### src/rtl/ram_refresh_sched_pkg.sv
// Shared types and default constants for the DRAM refresh scheduler.
package ram_refresh_sched_pkg;

  typedef enum logic [1:0] {
    IDLE = 2'd0,
    PEND = 2'd1,
    GAP  = 2'd2
  } refState_t;

  localparam int REF_PERIOD_DEF = 384;
  localparam int DEBT_W_DEF     = 3;
  localparam int DEBT_MAX_DEF   = 7;
  localparam int URG_THRESH_DEF = 2;

endpackage

### src/rtl/ram_refresh_sched_timer.sv
// Free-running refresh slot timer: counts down, reloads, ticks at zero.
module ram_refresh_sched_timer #(
  parameter int PERIOD = 384
) (
  input  logic CLK,
  input  logic RST,
  input  logic En,
  output logic Tick
);

  localparam int CW = $clog2(PERIOD);
  localparam logic [CW-1:0] RELOAD = CW'(PERIOD - 1);
  localparam logic [CW-1:0] ONE = CW'(1);

  logic [CW-1:0] count;

  always_ff @(posedge CLK) begin
    if (RST) begin
      count <= RELOAD;
    end else if (En) begin
      count <= (count == '0) ? RELOAD : count - ONE;
    end
  end

  assign Tick = En && (count == '0);

endmodule

### src/rtl/ram_refresh_sched.sv
// Refresh scheduler: paces slots, tracks debt, drives req/urgent/stall.
module ram_refresh_sched
  import ram_refresh_sched_pkg::*;
#(
  parameter int REF_PERIOD = REF_PERIOD_DEF,
  parameter int DEBT_W     = DEBT_W_DEF,
  parameter int DEBT_MAX   = DEBT_MAX_DEF,
  parameter int URG_THRESH = URG_THRESH_DEF
) (
  input  logic              CLK,
  input  logic              RST,
  input  logic              EN,
  input  logic              RefAck,
  output logic              RefReq,
  output logic              RefUrg,
  output logic              StallReq,
  output logic [DEBT_W-1:0] Debt,
  output logic              Overflow,
  output logic              AckErr
);

  localparam logic [DEBT_W-1:0] DMAX = DEBT_W'(DEBT_MAX);
  localparam logic [DEBT_W-1:0] UTH  = DEBT_W'(URG_THRESH);
  localparam logic [DEBT_W-1:0] ONE  = DEBT_W'(1);

  logic              tick;
  logic              accAck;
  logic              ovfNxt;
  logic              errNxt;
  logic [DEBT_W-1:0] debtNxt;
  refState_t         state;
  refState_t         stateNxt;

  ram_refresh_sched_timer #(
    .PERIOD(REF_PERIOD)
  ) refPeriodTimer (
    .CLK (CLK),
    .RST (RST),
    .En  (EN),
    .Tick(tick)
  );

  always_comb begin
    stateNxt = state;
    debtNxt  = Debt;
    ovfNxt   = Overflow;
    accAck   = EN && RefAck && (state == PEND) && (Debt != '0);
    errNxt   = AckErr || (RefAck && !accAck);
    if (EN) begin
      // tick and ack in the same clock cancel out
      if (tick && !accAck) begin
        if (Debt == DMAX) ovfNxt = 1'b1;
        else              debtNxt = Debt + ONE;
      end else if (accAck && !tick) begin
        debtNxt = Debt - ONE;
      end
      unique case (state)
        IDLE:    if (debtNxt != '0) stateNxt = PEND;
        PEND:    if (accAck) stateNxt = GAP;
        GAP:     stateNxt = (debtNxt != '0) ? PEND : IDLE;
        default: stateNxt = IDLE;
      endcase
    end
  end

  always_ff @(posedge CLK) begin
    if (RST) begin
      state    <= IDLE;
      Debt     <= '0;
      Overflow <= 1'b0;
      AckErr   <= 1'b0;
      RefReq   <= 1'b0;
      RefUrg   <= 1'b0;
      StallReq <= 1'b0;
    end else begin
      state    <= stateNxt;
      Debt     <= debtNxt;
      Overflow <= ovfNxt;
      AckErr   <= errNxt;
      RefReq   <= EN && (stateNxt == PEND) && (debtNxt != '0);
      RefUrg   <= EN && (stateNxt == PEND) && (debtNxt >= UTH);
      StallReq <= EN && (debtNxt == DMAX);
    end
  end

endmodule

### config.mk
export PLATFORM = asap7
export DESIGN_NAME = ram_refresh_sched
export DESIGN_NICKNAME = d
export VERILOG_FILES = /design/src/rtl/ram_refresh_sched_pkg.sv /design/src/rtl/ram_refresh_sched_timer.sv /design/src/rtl/ram_refresh_sched.sv
export SDC_FILE = /design/constraint.sdc
export NUM_CORES = 1
export LEC_CHECK = 0
export ABC_AREA = 1
export BUFFER_PORTS_ARGS = -buffer_cell BUFx2_ASAP7_75t_R
export CAP_MARGIN = 30
export CORE_ASPECT_RATIO = 0.6
export CORE_MARGIN = 1
export CORE_UTILIZATION = 43
export CORNER = TC
export CTS_BUF_LIST = BUFx4_ASAP7_75t_R BUFx8_ASAP7_75t_R BUFx16f_ASAP7_75t_R
export DETAILED_ROUTE_END_ITERATION = 12
export SYNTH_ARGS = -nofsm -noshare
export SYNTH_HDL_FRONTEND = slang
export SYNTH_SLANG_ARGS = --single-unit
### constraint.sdc
# times in ps, capacitances in fF
create_clock -name CLK -period 840 [get_ports CLK]
set_input_delay 42 -clock CLK [delete_from_list [all_inputs] [get_ports CLK]]
set_output_delay 42 -clock CLK [all_outputs]
set_load 0.5 [all_outputs]
==> flow_summary.ini, run 1 <==
[logic_synthesis]
synth-adder-area-share_pct = 0
netlist_instances = 124
synth.yosys.seq_area_share_pct = 34.86
synthesis.yosys.warnings = 1
synth_comb_area_leader = simple AND/OR/NAND/NOR gates
synth.ff_latch_count = 19
synth-simple-area-share_pct = 44.40
synth-compound-area-share_pct = 11.56
synth_fp_nets = 128
synthXorXnorAreaFrac_pct = 0
avg_synthesized_cell_area_sq_um = 0.1282
syn_area_sq_um = 15.89
synthDistinctLibCells = 25

[setup_path]
timing.critical_path.fanout_max = 6
critical_path.startpoint_type = flop
worstSetupEndpointType = flop
critPathBufInv = 1
ff2ff_path_depth = 9
cp_common_cell = NAND3x1_ASAP7_75t_R
crit_path_top_delay_cell = DFFHQNx1_ASAP7_75t_R
timing.rr.end = state[0]
cpPeakStageDelay_ps = 77
crit_path_cell_trace = NAND3x1 -> NAND3x2 -> INVx2 -> OAI21x1 -> NAND3x1 -> OAI21x1 -> NAND3x1 -> AOI21x1 -> AOI21x1
required_ps = 880
timing.critical_path.max_delay_family = simple AND/OR/NAND/NOR gates
reg2reg_setup_slack_ps = 541
worst_ep_arrival_time_ps = 339
critical_path.reg2reg.startpoint = Debt[0]
worstSetupPathType = reg -> reg

[timing]
timing.fmax_mhz = 3346
final.setup_skew_ps = 3.040
maxSlewHeadroom_pct = 77.29
rsz0062_at_grt = no
final_critical_path_time_including_i_o_delays_and_setup_ps = 298.8
min_period_over_period_pct = 35.57
worst-slew-pin-transition_ps = 72.66
total_of_endpoints_with_negative_setup_slack_in_the_final_report = 0
totalNegativeSetupSlack_ps = 0
timing.final.hold_violations = 0
report.final.slew_viol_count = 0
final.setup.worst_slack_ps = 541.2

[clocking]
cts.path.max_buffers = 2
tritoncts = done
cts_made_buffers = 3
cts_num_sinks = 19
htree_num_levels = 1
cts_setup_buffers = 0
clock_transition_at_the_registers_of_the_reported_paths_ps = 23
clock_tree.root_cell = BUFx4_ASAP7_75t_R
post_cts.resized_instances = 0
clock_latency_ps = 52
cts-hold-fix-buffers = 0

[min_path]
hp-start = RST
hold-path-cell-count = 2
min_delay_worst_endpoint = state[0]
classification_of_the_worst_slack_hold_path = in -> reg

[die]
die_width_microns = 9.848
die_h_microns = 6.709
top_level_ports = 12
rows = 17
starting_density_of_the_core_pct = 44.53
core_area_sq_um = 35.69
floorplan.die_area_sq_um = 66.07

[detailed_routing]
m3_length_microns = 85
wl_microns = 222
detailedRoute.firstPassIterationCount = 4
wl_per_cell_microns = 1.314
vias_per_cell = 5.444
route.antenna.remaining_nets = 0
m2_wire_length_microns = 115
via_count = 920
drc = 0
wl_m4_microns = 13
drt_iter0_drc = 10

[pwr]
intPower_uw = 34.78
power.density_cell_area_nw_per_um2 = 2604
pwr-share-comb_pct = 5.9
leakagePower_uw = 0.01503
share_seq_of_total_power_pct = 60.0
p_sw_share_pct = 23.57
clockPowerShare_pct = 34.1
total_switching_power_uw = 10.73
report.power.total_uw = 45.52
vdd.ir_drop.worst_v = 0.0006989

[layout]
finish.instance_area_sq_um = 17.48
multiInputGateArea_sq_um = 8.894
layout.nets = 140
area_added_between_synthesis_and_finish_pct = 10.00
final_core_occ_pct = 48.98
num-fill-cells = 180
most_frequent_cells_in_the_layout = DFFHQNx1_ASAP7_75t_R (19), NOR2x1_ASAP7_75t_R (18), INVx1_ASAP7_75t_R (16)
layout-drive-gt1-share_pct = 31.85
antenna_cells = 0
mostFrequentLayoutCell = DFFHQNx1_ASAP7_75t_R
seqCellArea_sq_um = 5.540

[global_routing]
groute.usage.overall_pct = 4.548
overflow = 0
number_of_global_route_vias_before_repair = 873
maximum_number_of_pins_on_one_net_before_global_route_repair = 13
wire_length_of_the_first_global_routing_pass_microns = 374

[placement]
dp_hpwl_microns = 177.9
io_buffer_count = 11
dp_slack_ps = 538.0
gp_congestion = 0.4861
placed_cell_area_sq_um = 17.12

[outcome]
run_status = completed

[run]
cap_viol_max_count = 0
[worst register-to-register path, delay by kind of cell (launching register included)]
kind / cells / stage delay [ps]
and+or+nand+nor: 4 / 112
AOI/OAI and AO/OA: 4 / 80
DFF: 1 / 77
buffers and inverters: 1 / 20
[Yosys cell counts]
cell type	instances	area [sq um]
AO21x2_ASAP7_75t_R	1	0.1021
NAND3x2_ASAP7_75t_R	1	0.2916
NOR2x1_ASAP7_75t_R	18	1.575
AND3x1_ASAP7_75t_R	2	0.1750
DFFHQNx1_ASAP7_75t_R	19	5.540
NAND2x1_ASAP7_75t_R	11	0.9623
NOR2x2_ASAP7_75t_R	7	1.021
AND4x1_ASAP7_75t_R	1	0.1021
BUFx3_ASAP7_75t_R	1	0.08748
AND2x2_ASAP7_75t_R	7	0.6124
OR2x2_ASAP7_75t_R	1	0.08748
BUFx6f_ASAP7_75t_R	1	0.1458
AOI21x1_ASAP7_75t_R	5	0.5832
BUFx12f_ASAP7_75t_R	1	0.2624
OA211x2_ASAP7_75t_R	1	0.1166
NAND2x2_ASAP7_75t_R	4	0.5832
BUFx2_ASAP7_75t_R	1	0.07290
OR3x1_ASAP7_75t_R	6	0.5249
INVx2_ASAP7_75t_R	2	0.1166
AO21x1_ASAP7_75t_R	3	0.2624
INVx1_ASAP7_75t_R	16	0.6998
OA21x2_ASAP7_75t_R	3	0.3062
INVx3_ASAP7_75t_R	1	0.07290
OAI21x1_ASAP7_75t_R	4	0.4666
NAND3x1_ASAP7_75t_R	7	1.123
[worst max path at each step]
stage | start | endpoint | depth (start not counted) | slack, ps
5_1_grt | Debt[0] | state[0] | 9 | 527
6_report | Debt[0] | state[0] | 9 | 541
3_5_place_dp | EN | state[0] | 11 | 538
3_3_place_gp | Debt[0] | state[0] | 9 | 537
2_1_floorplan | Debt[1] | state[0] | 9 | 557
4_1_cts | Debt[0] | state[0] | 9 | 540
[through the flow]
| step | hold slack (ps) | instances |
|---|---|---|
| CTS | 19.37 | 169 |
| detailed placement | 66.96 | 165 |
| floorplan | 38.93 | 124 |
| global placement | 67.79 | 165 |
| global route | 19.75 | 169 |
| finish | 20.27 | 169 |
[state kept, by name, summed over array words and instances (netlist names)]
| register | flops |
|---|---|
| AckErr | 1 |
| Debt | 3 |
| Overflow | 1 |
| RefReq | 1 |
| RefUrg | 1 |
| StallReq | 1 |
| refPeriodTimer.count | 9 |
| state | 2 |
[cell families after synthesis]
| family | after synthesis |
|---|---|
| buffers and inverters | 23 |
| DFF | 19 |
| and+or+nand+nor | 65 |
| AOI/OAI and AO/OA | 17 |
[power by group through the flow]
stage | sequential (uW) | combinational, uW | clock [uW]
final | 27.3 | 2.67 | 15.5
after CTS | 27.3 | 2.71 | 15.9
after floorplan | 28.4 | 2.39 | 0
after detailed placement | 28.5 | 2.70 | 0
after global placement | 28.4 | 2.69 | 0
after global routing | 27.3 | 2.82 | 16.7
[layer usage]
layer | vias to the layer above | GRT usage, % | share of wire, %
M1 | 405 | - | -
M2 | 480 | 11.43 | 52
M3 | 29 | 7.434 | 38
M4 | 6 | 2.017 | 5.9
M5 | 0 | 1.454 | 3.2
M6 | 0 | 0 | 0
M7 | - | 0 | 0
[final cells by class]
| cell class | instances | share of cell area [%] |
|---|---|---|
| multi-input combinational | 82 | 50.88 |
| sequential | 19 | 31.69 |
| tap | 34 | 5.671 |
| inverter | 19 | 5.088 |
| timing repair buffer | 11 | 4.587 |
| clock buffer | 3 | 1.751 |
| clock inverter | 1 | 0.3336 |
No activity file was read; power rests on OpenSTA's default activity.
==> run 2: changes to the inputs <==
clock period = 290 ps   (was 840 ps; I/O delays follow)
==> run 2 against run 1 <==
Clock-buffer cell count is the same. Combinational power grew to 3.6 times the previous value. Sequential share of layout area shrank 2.4 points. Wire length grew 7.2%. First-iteration DRC count shrank 30%. Power grew to 2.9 times the previous value. Clock power grew to 2.9 times the previous value. Sequential power grew to 2.9 times the previous value. Maximum frequency grew 6.1%. Hold slack lost 16 ps. Critical endpoint is now RefReq. Highest routed layer unchanged.
==> flow_summary.ini, run 2 (synthesis results as in run 1) <==
[layout]
layout.nets = 155
largest_register_ffs = 9
most_frequent_cells_in_the_layout = DFFHQNx1_ASAP7_75t_R (19), NOR2x1_ASAP7_75t_R (18), INVx1_ASAP7_75t_R (16)
layout-drive-gt1-share_pct = 39.33
largest_registers = refPeriodTimer.count x9, Debt x3, state x2
num-fill-cells = 195
finish.cell_count_without_fillers = 184
mostFrequentLayoutCell = DFFHQNx1_ASAP7_75t_R
area_added_between_synthesis_and_finish_pct = 18.90
antenna_cells = 0
seqCellArea_sq_um = 5.540
largest_register = refPeriodTimer.count
multiInputGateArea_sq_um = 9.025

[pwr]
total_switching_power_uw = 31.08
intPower_uw = 102.1
p_sw_share_pct = 23.33
share_seq_of_total_power_pct = 59.3
power.density_cell_area_nw_per_um2 = 7050
leakagePower_uw = 0.01765
report.power.total_uw = 133.2
clockPowerShare_pct = 33.4
vdd.ir_drop.worst_v = 0.002072
pwr-share-comb_pct = 7.3

[setup_path]
reg2reg_setup_slack_ps = 8
timing.rr.end = RefReq
required_ps = 340
critical_path.startpoint_type = flop
worstSetupEndpointType = flop
critical_path.reg2reg.startpoint = refPeriodTimer.count[0]
worst_ep_arrival_time_ps = 331
worstSetupPathType = reg -> reg
ff2ff_path_depth = 10
timing.critical_path.fanout_max = 5

[global_routing]
wire_length_of_the_first_global_routing_pass_microns = 401
overflow = 0
number_of_global_route_vias_before_repair = 920
maximum_number_of_pins_on_one_net_before_global_route_repair = 13
groute.usage.overall_pct = 4.895

[die]
top_level_ports = 12
rows = 17
core_area_sq_um = 35.69
floorplan.die_area_sq_um = 66.07
die_width_microns = 9.848
die_h_microns = 6.709
starting_density_of_the_core_pct = 44.53

[clocking]
tritoncts = done
htree_num_levels = 1
clock_tree.root_cell = BUFx4_ASAP7_75t_R
cts_num_sinks = 19
clock_transition_at_the_registers_of_the_reported_paths_ps = 22
cts_made_buffers = 3
clock_latency_ps = 52
cts.path.max_buffers = 2

[timing]
report.final.slew_viol_count = 0
final_critical_path_time_including_i_o_delays_and_setup_ps = 281.7
timing.final.hold_violations = 0
worst-slew-pin-transition_ps = 84.33
maxSlewHeadroom_pct = 73.65
min_period_over_period_pct = 97.13
timing.fmax_mhz = 3550
total_of_endpoints_with_negative_setup_slack_in_the_final_report = 0
final.setup_skew_ps = 2.463
rsz0062_at_grt = yes
worst_hold_slack_ps = 3.834

[detailed_routing]
route.antenna.remaining_nets = 0
wl_microns = 238
drt_iter0_drc = 7
via_count = 993
detailedRoute.firstPassIterationCount = 2
drc = 0
vias_per_cell = 5.397
wl_per_cell_microns = 1.293

[min_path]
hp-start = RefAck
min_delay_worst_endpoint = AckErr
hold-path-cell-count = 3
classification_of_the_worst_slack_hold_path = in -> reg

[outcome]
run_status = completed

[placement]
io_buffer_count = 11
post-place-cells = 172
dp_hpwl_microns = 188.2
gp_congestion = 0.5024

[run]
cap_viol_max_count = 0
## run 2: routing by layer
| layer | up-vias | routed length (microns) | track usage, % |
|---|---|---|---|
| M1 | 434 | - | - |
| M2 | 523 | 117 | 12.27 |
| M3 | 28 | 95 | 8.096 |
| M4 | 8 | 15 | 1.895 |
| M5 | 0 | 9 | 1.801 |
| M6 | 0 | 0 | 0 |
| M7 | - | 0 | 0 |
## run 2: through the flow
stage               TNS [ps]  setup slack [ps]  area, sq um  utilization, %
floorplan                  0             7.247        15.89               -
global placement           0            0.4763        17.73           49.67
detailed placement         0             2.356        17.73           49.67
CTS                        0             1.284        18.24           51.10
global route          -8.545            -3.143        18.90           52.94
finish                     0             8.321        18.90           52.94
## run 2: worst max path at each step
stage / startpoint / to / slack, ps / cells after the start
after floorplan: Debt[1] / state[0] / 7 / 9
after global placement: refPeriodTimer.count[0] / RefUrg / 0.5 / 10
after detailed placement: refPeriodTimer.count[0] / state[0] / 2 / 10
after CTS: refPeriodTimer.count[0] / RefReq / 1 / 10
after global routing: refPeriodTimer.count[0] / RefReq / -3 / 10
final: refPeriodTimer.count[0] / RefReq / 8 / 10
## run 2: cell type report
class | instances | share of cell area, %
Sequential cell | 19 | 29.32
Tap cell | 34 | 5.247
Clock buffer | 3 | 1.620
Clock inverter | 1 | 0.3086
Multi-Input combinational cell | 82 | 47.76
Inverter | 19 | 4.707
Timing Repair Buffer | 26 | 11.03
## run 2: what timing repair did
item	CTS	global route
endpoints found under the setup margin	0	4
setup buffers	0	6
hold buffers	2	0
endpoints found under the hold margin	5	0
gates resized for setup	0	1
## run 2: worst max-delay path: stages, from the launching register on
cell and delay (ps):
DFFHQNx1_ASAP7_75t_R 69, NAND2x2_ASAP7_75t_R 27, NOR2x2_ASAP7_75t_R 21, NAND2x2_ASAP7_75t_R 20, NOR2x2_ASAP7_75t_R 15, AOI21x1_ASAP7_75t_R 22
NOR2x1_ASAP7_75t_R 20, OAI21x1_ASAP7_75t_R 23, NAND3x1_ASAP7_75t_R 18, AOI21x1_ASAP7_75t_R 25, NOR2x1_ASAP7_75t_R 15
## run 2: power groups by stage
stage	combinational [uW]	sequential, uW	clock (uW)
after CTS	9.28	79.0	45.7
after global routing	10.2	79.0	48.4
after floorplan	6.92	82.3	0
after global placement	8.83	82.2	0
final	9.68	79.0	44.5
after detailed placement	8.80	82.3	0
==> run 3: changes to the inputs <==
HOLD_SLACK_MARGIN = 12.0   (was unset)
==> run 3 against run 2 <==
Utilization increased by 0.20 points. Hold slack improved by 18 ps. Wire length increased by 1.3%. Critical path depth decreased by 1. Clock-buffer cell count unchanged. Cell count increased by 1.6%. Maximum frequency decreased by 0.68%. Sequential share of layout area decreased by 0.11 points. Critical path type unchanged. Clock power about the same. Sequential power about the same. Sequential cell count unchanged. Via count increased by 1.6%.
==> flow_summary.ini, run 3 (synthesis results as in run 1) <==
[outcome]
run_status = completed

[timing]
final.setup_skew_ps = 2.504
timing.final.hold_violations = 0
min_period_over_period_pct = 97.79
timing.fmax_mhz = 3526
rsz0062_at_grt = yes
maxSlewHeadroom_pct = 77.92
worst_hold_slack_ps = 21.88
worst-slew-pin-transition_ps = 70.66
report.final.slew_viol_count = 0
final.setup.worst_slack_ps = 6.405
total_of_endpoints_with_negative_setup_slack_in_the_final_report = 0
final_critical_path_time_including_i_o_delays_and_setup_ps = 283.6

[detailed_routing]
drc = 0
m2_wire_length_microns = 122
detailedRoute.firstPassIterationCount = 2
drt_iter0_drc = 9
via_count = 1009
wl_m4_microns = 14
wl_microns = 241
vias_per_cell = 5.396
m3_length_microns = 96
wl_per_cell_microns = 1.289
route.antenna.remaining_nets = 0
top_layer_used = M5

[clocking]
tritoncts = done
cts_num_sinks = 19
htree_num_levels = 1
cts_made_buffers = 3
cts.path.max_buffers = 2
clock_transition_at_the_registers_of_the_reported_paths_ps = 22
post_cts.resized_instances = 0
clock_tree.root_cell = BUFx4_ASAP7_75t_R
clock_latency_ps = 52

[placement]
io_buffer_count = 11
gp_congestion = 0.5024
dp_hpwl_microns = 188.2
dp_slack_ps = 2.356

[die]
core_area_sq_um = 35.69
die_h_microns = 6.709
rows = 17
die_width_microns = 9.848
floorplan.die_area_sq_um = 66.07
starting_density_of_the_core_pct = 44.53
top_level_ports = 12

[run]
cap_viol_max_count = 0

[setup_path]
cp_common_cell = NAND3x1_ASAP7_75t_R
worstSetupEndpointType = flop
worst_ep_arrival_time_ps = 333
critical_path.reg2reg.startpoint = refPeriodTimer.count[0]
worstSetupPathType = reg -> reg
critical_path.startpoint_type = flop
required_ps = 340
timing.critical_path.fanout_max = 4
crit_path_top_delay_cell = DFFHQNx1_ASAP7_75t_R
cpPeakStageDelay_ps = 69
cp-startpoint = refPeriodTimer.count[0]
timing.critical_path.max_delay_family = simple AND/OR/NAND/NOR gates
crit_path_cell_trace = NAND3x1 -> NOR2x2 -> NAND3x1 -> NOR2x2 -> AO21x2 -> NAND2x2 -> NAND3x1 -> AOI21x1 -> NOR2x1
critPathBufInv = 0

[min_path]
classification_of_the_worst_slack_hold_path = in -> reg
hp-start = RefAck

[global_routing]
number_of_global_route_vias_before_repair = 936
maximum_number_of_pins_on_one_net_before_global_route_repair = 13
wire_length_of_the_first_global_routing_pass_microns = 412
groute.usage.overall_pct = 5.029
overflow = 0

[layout]
multiInputGateArea_sq_um = 8.894
largest_register_ffs = 9
layout-drive-gt1-share_pct = 39.87
largest_register = refPeriodTimer.count
largest_registers = refPeriodTimer.count x9, Debt x3, state x2
antenna_cells = 0
num-fill-cells = 197
seqCellArea_sq_um = 5.540
mostFrequentLayoutCell = DFFHQNx1_ASAP7_75t_R
final_core_occ_pct = 53.15
most_frequent_cells_in_the_layout = DFFHQNx1_ASAP7_75t_R (19), NOR2x1_ASAP7_75t_R (18), BUFx2_ASAP7_75t_R (17)
area_added_between_synthesis_and_finish_pct = 19.36
layout.nets = 158

[pwr]
vdd.ir_drop.worst_v = 0.002071
power.density_cell_area_nw_per_um2 = 7064
leakagePower_uw = 0.01766
run 3: changes by cell type in the layout (fill, tap and decap cells not counted):
cell and change:
NAND3x2_ASAP7_75t_R -1, NAND3x1_ASAP7_75t_R +1, BUFx3_ASAP7_75t_R -1, BUFx2_ASAP7_75t_R +4
run 3: final cells by class:
class / count / area share [%]
Multi-Input combinational cell: 82 / 46.89
Sequential cell: 19 / 29.21
Timing Repair Buffer: 29 / 12.07
Tap cell: 34 / 5.227
Inverter: 19 / 4.689
Clock buffer: 3 / 1.614
Clock inverter: 1 / 0.3075
run 3: final timing paths:
check | cells after the start | slack [ps] | endpoint
setup / recovery | 9 | 6 | RefReq
hold / removal | 4 | 22 | AckErr
setup reg to reg | 9 | 6 | RefReq
hold reg to reg | 2 | 67 | Overflow
run 3: timing repair:
action	CTS	global route
hold endpoints to repair	7	0
setup buffers	0	5
endpoints found under the setup margin	0	4
hold buffers	6	0
run 3: per-layer routing:
layer  GRT usage, %  vias up
M1                -      441
M2            12.61      526
M3            8.503       34
M4            1.895        8
M5            1.662        0
M6                0        0
M7                0        -
run 3: worst min-delay path: stages:
cell and delay [ps]:
BUFx2_ASAP7_75t_R 15, BUFx2_ASAP7_75t_R 21, AO21x1_ASAP7_75t_R 20, AND2x2_ASAP7_75t_R 18
run 3: through the flow:
| step | area (sq um) | setup TNS, ps | std cells | total power [uW] |
|---|---|---|---|---|
| after floorplan | 15.89 | 0 | 124 | 89.23 |
| after global placement | 17.73 | 0 | 172 | 91.08 |
| after detailed placement | 17.73 | 0 | 172 | 91.08 |
| after CTS | 18.53 | 0 | 182 | 135.0 |
| after global routing | 18.97 | -11.72 | 187 | 138.5 |
| final | 18.97 | 0 | 187 | 134.0 |
run 3: power breakdown:
part | switching (uW) | internal, uW
Clock | 24.7 | 19.7
Sequential | 0.997 | 78.0
Combinational | 5.48 | 5.10
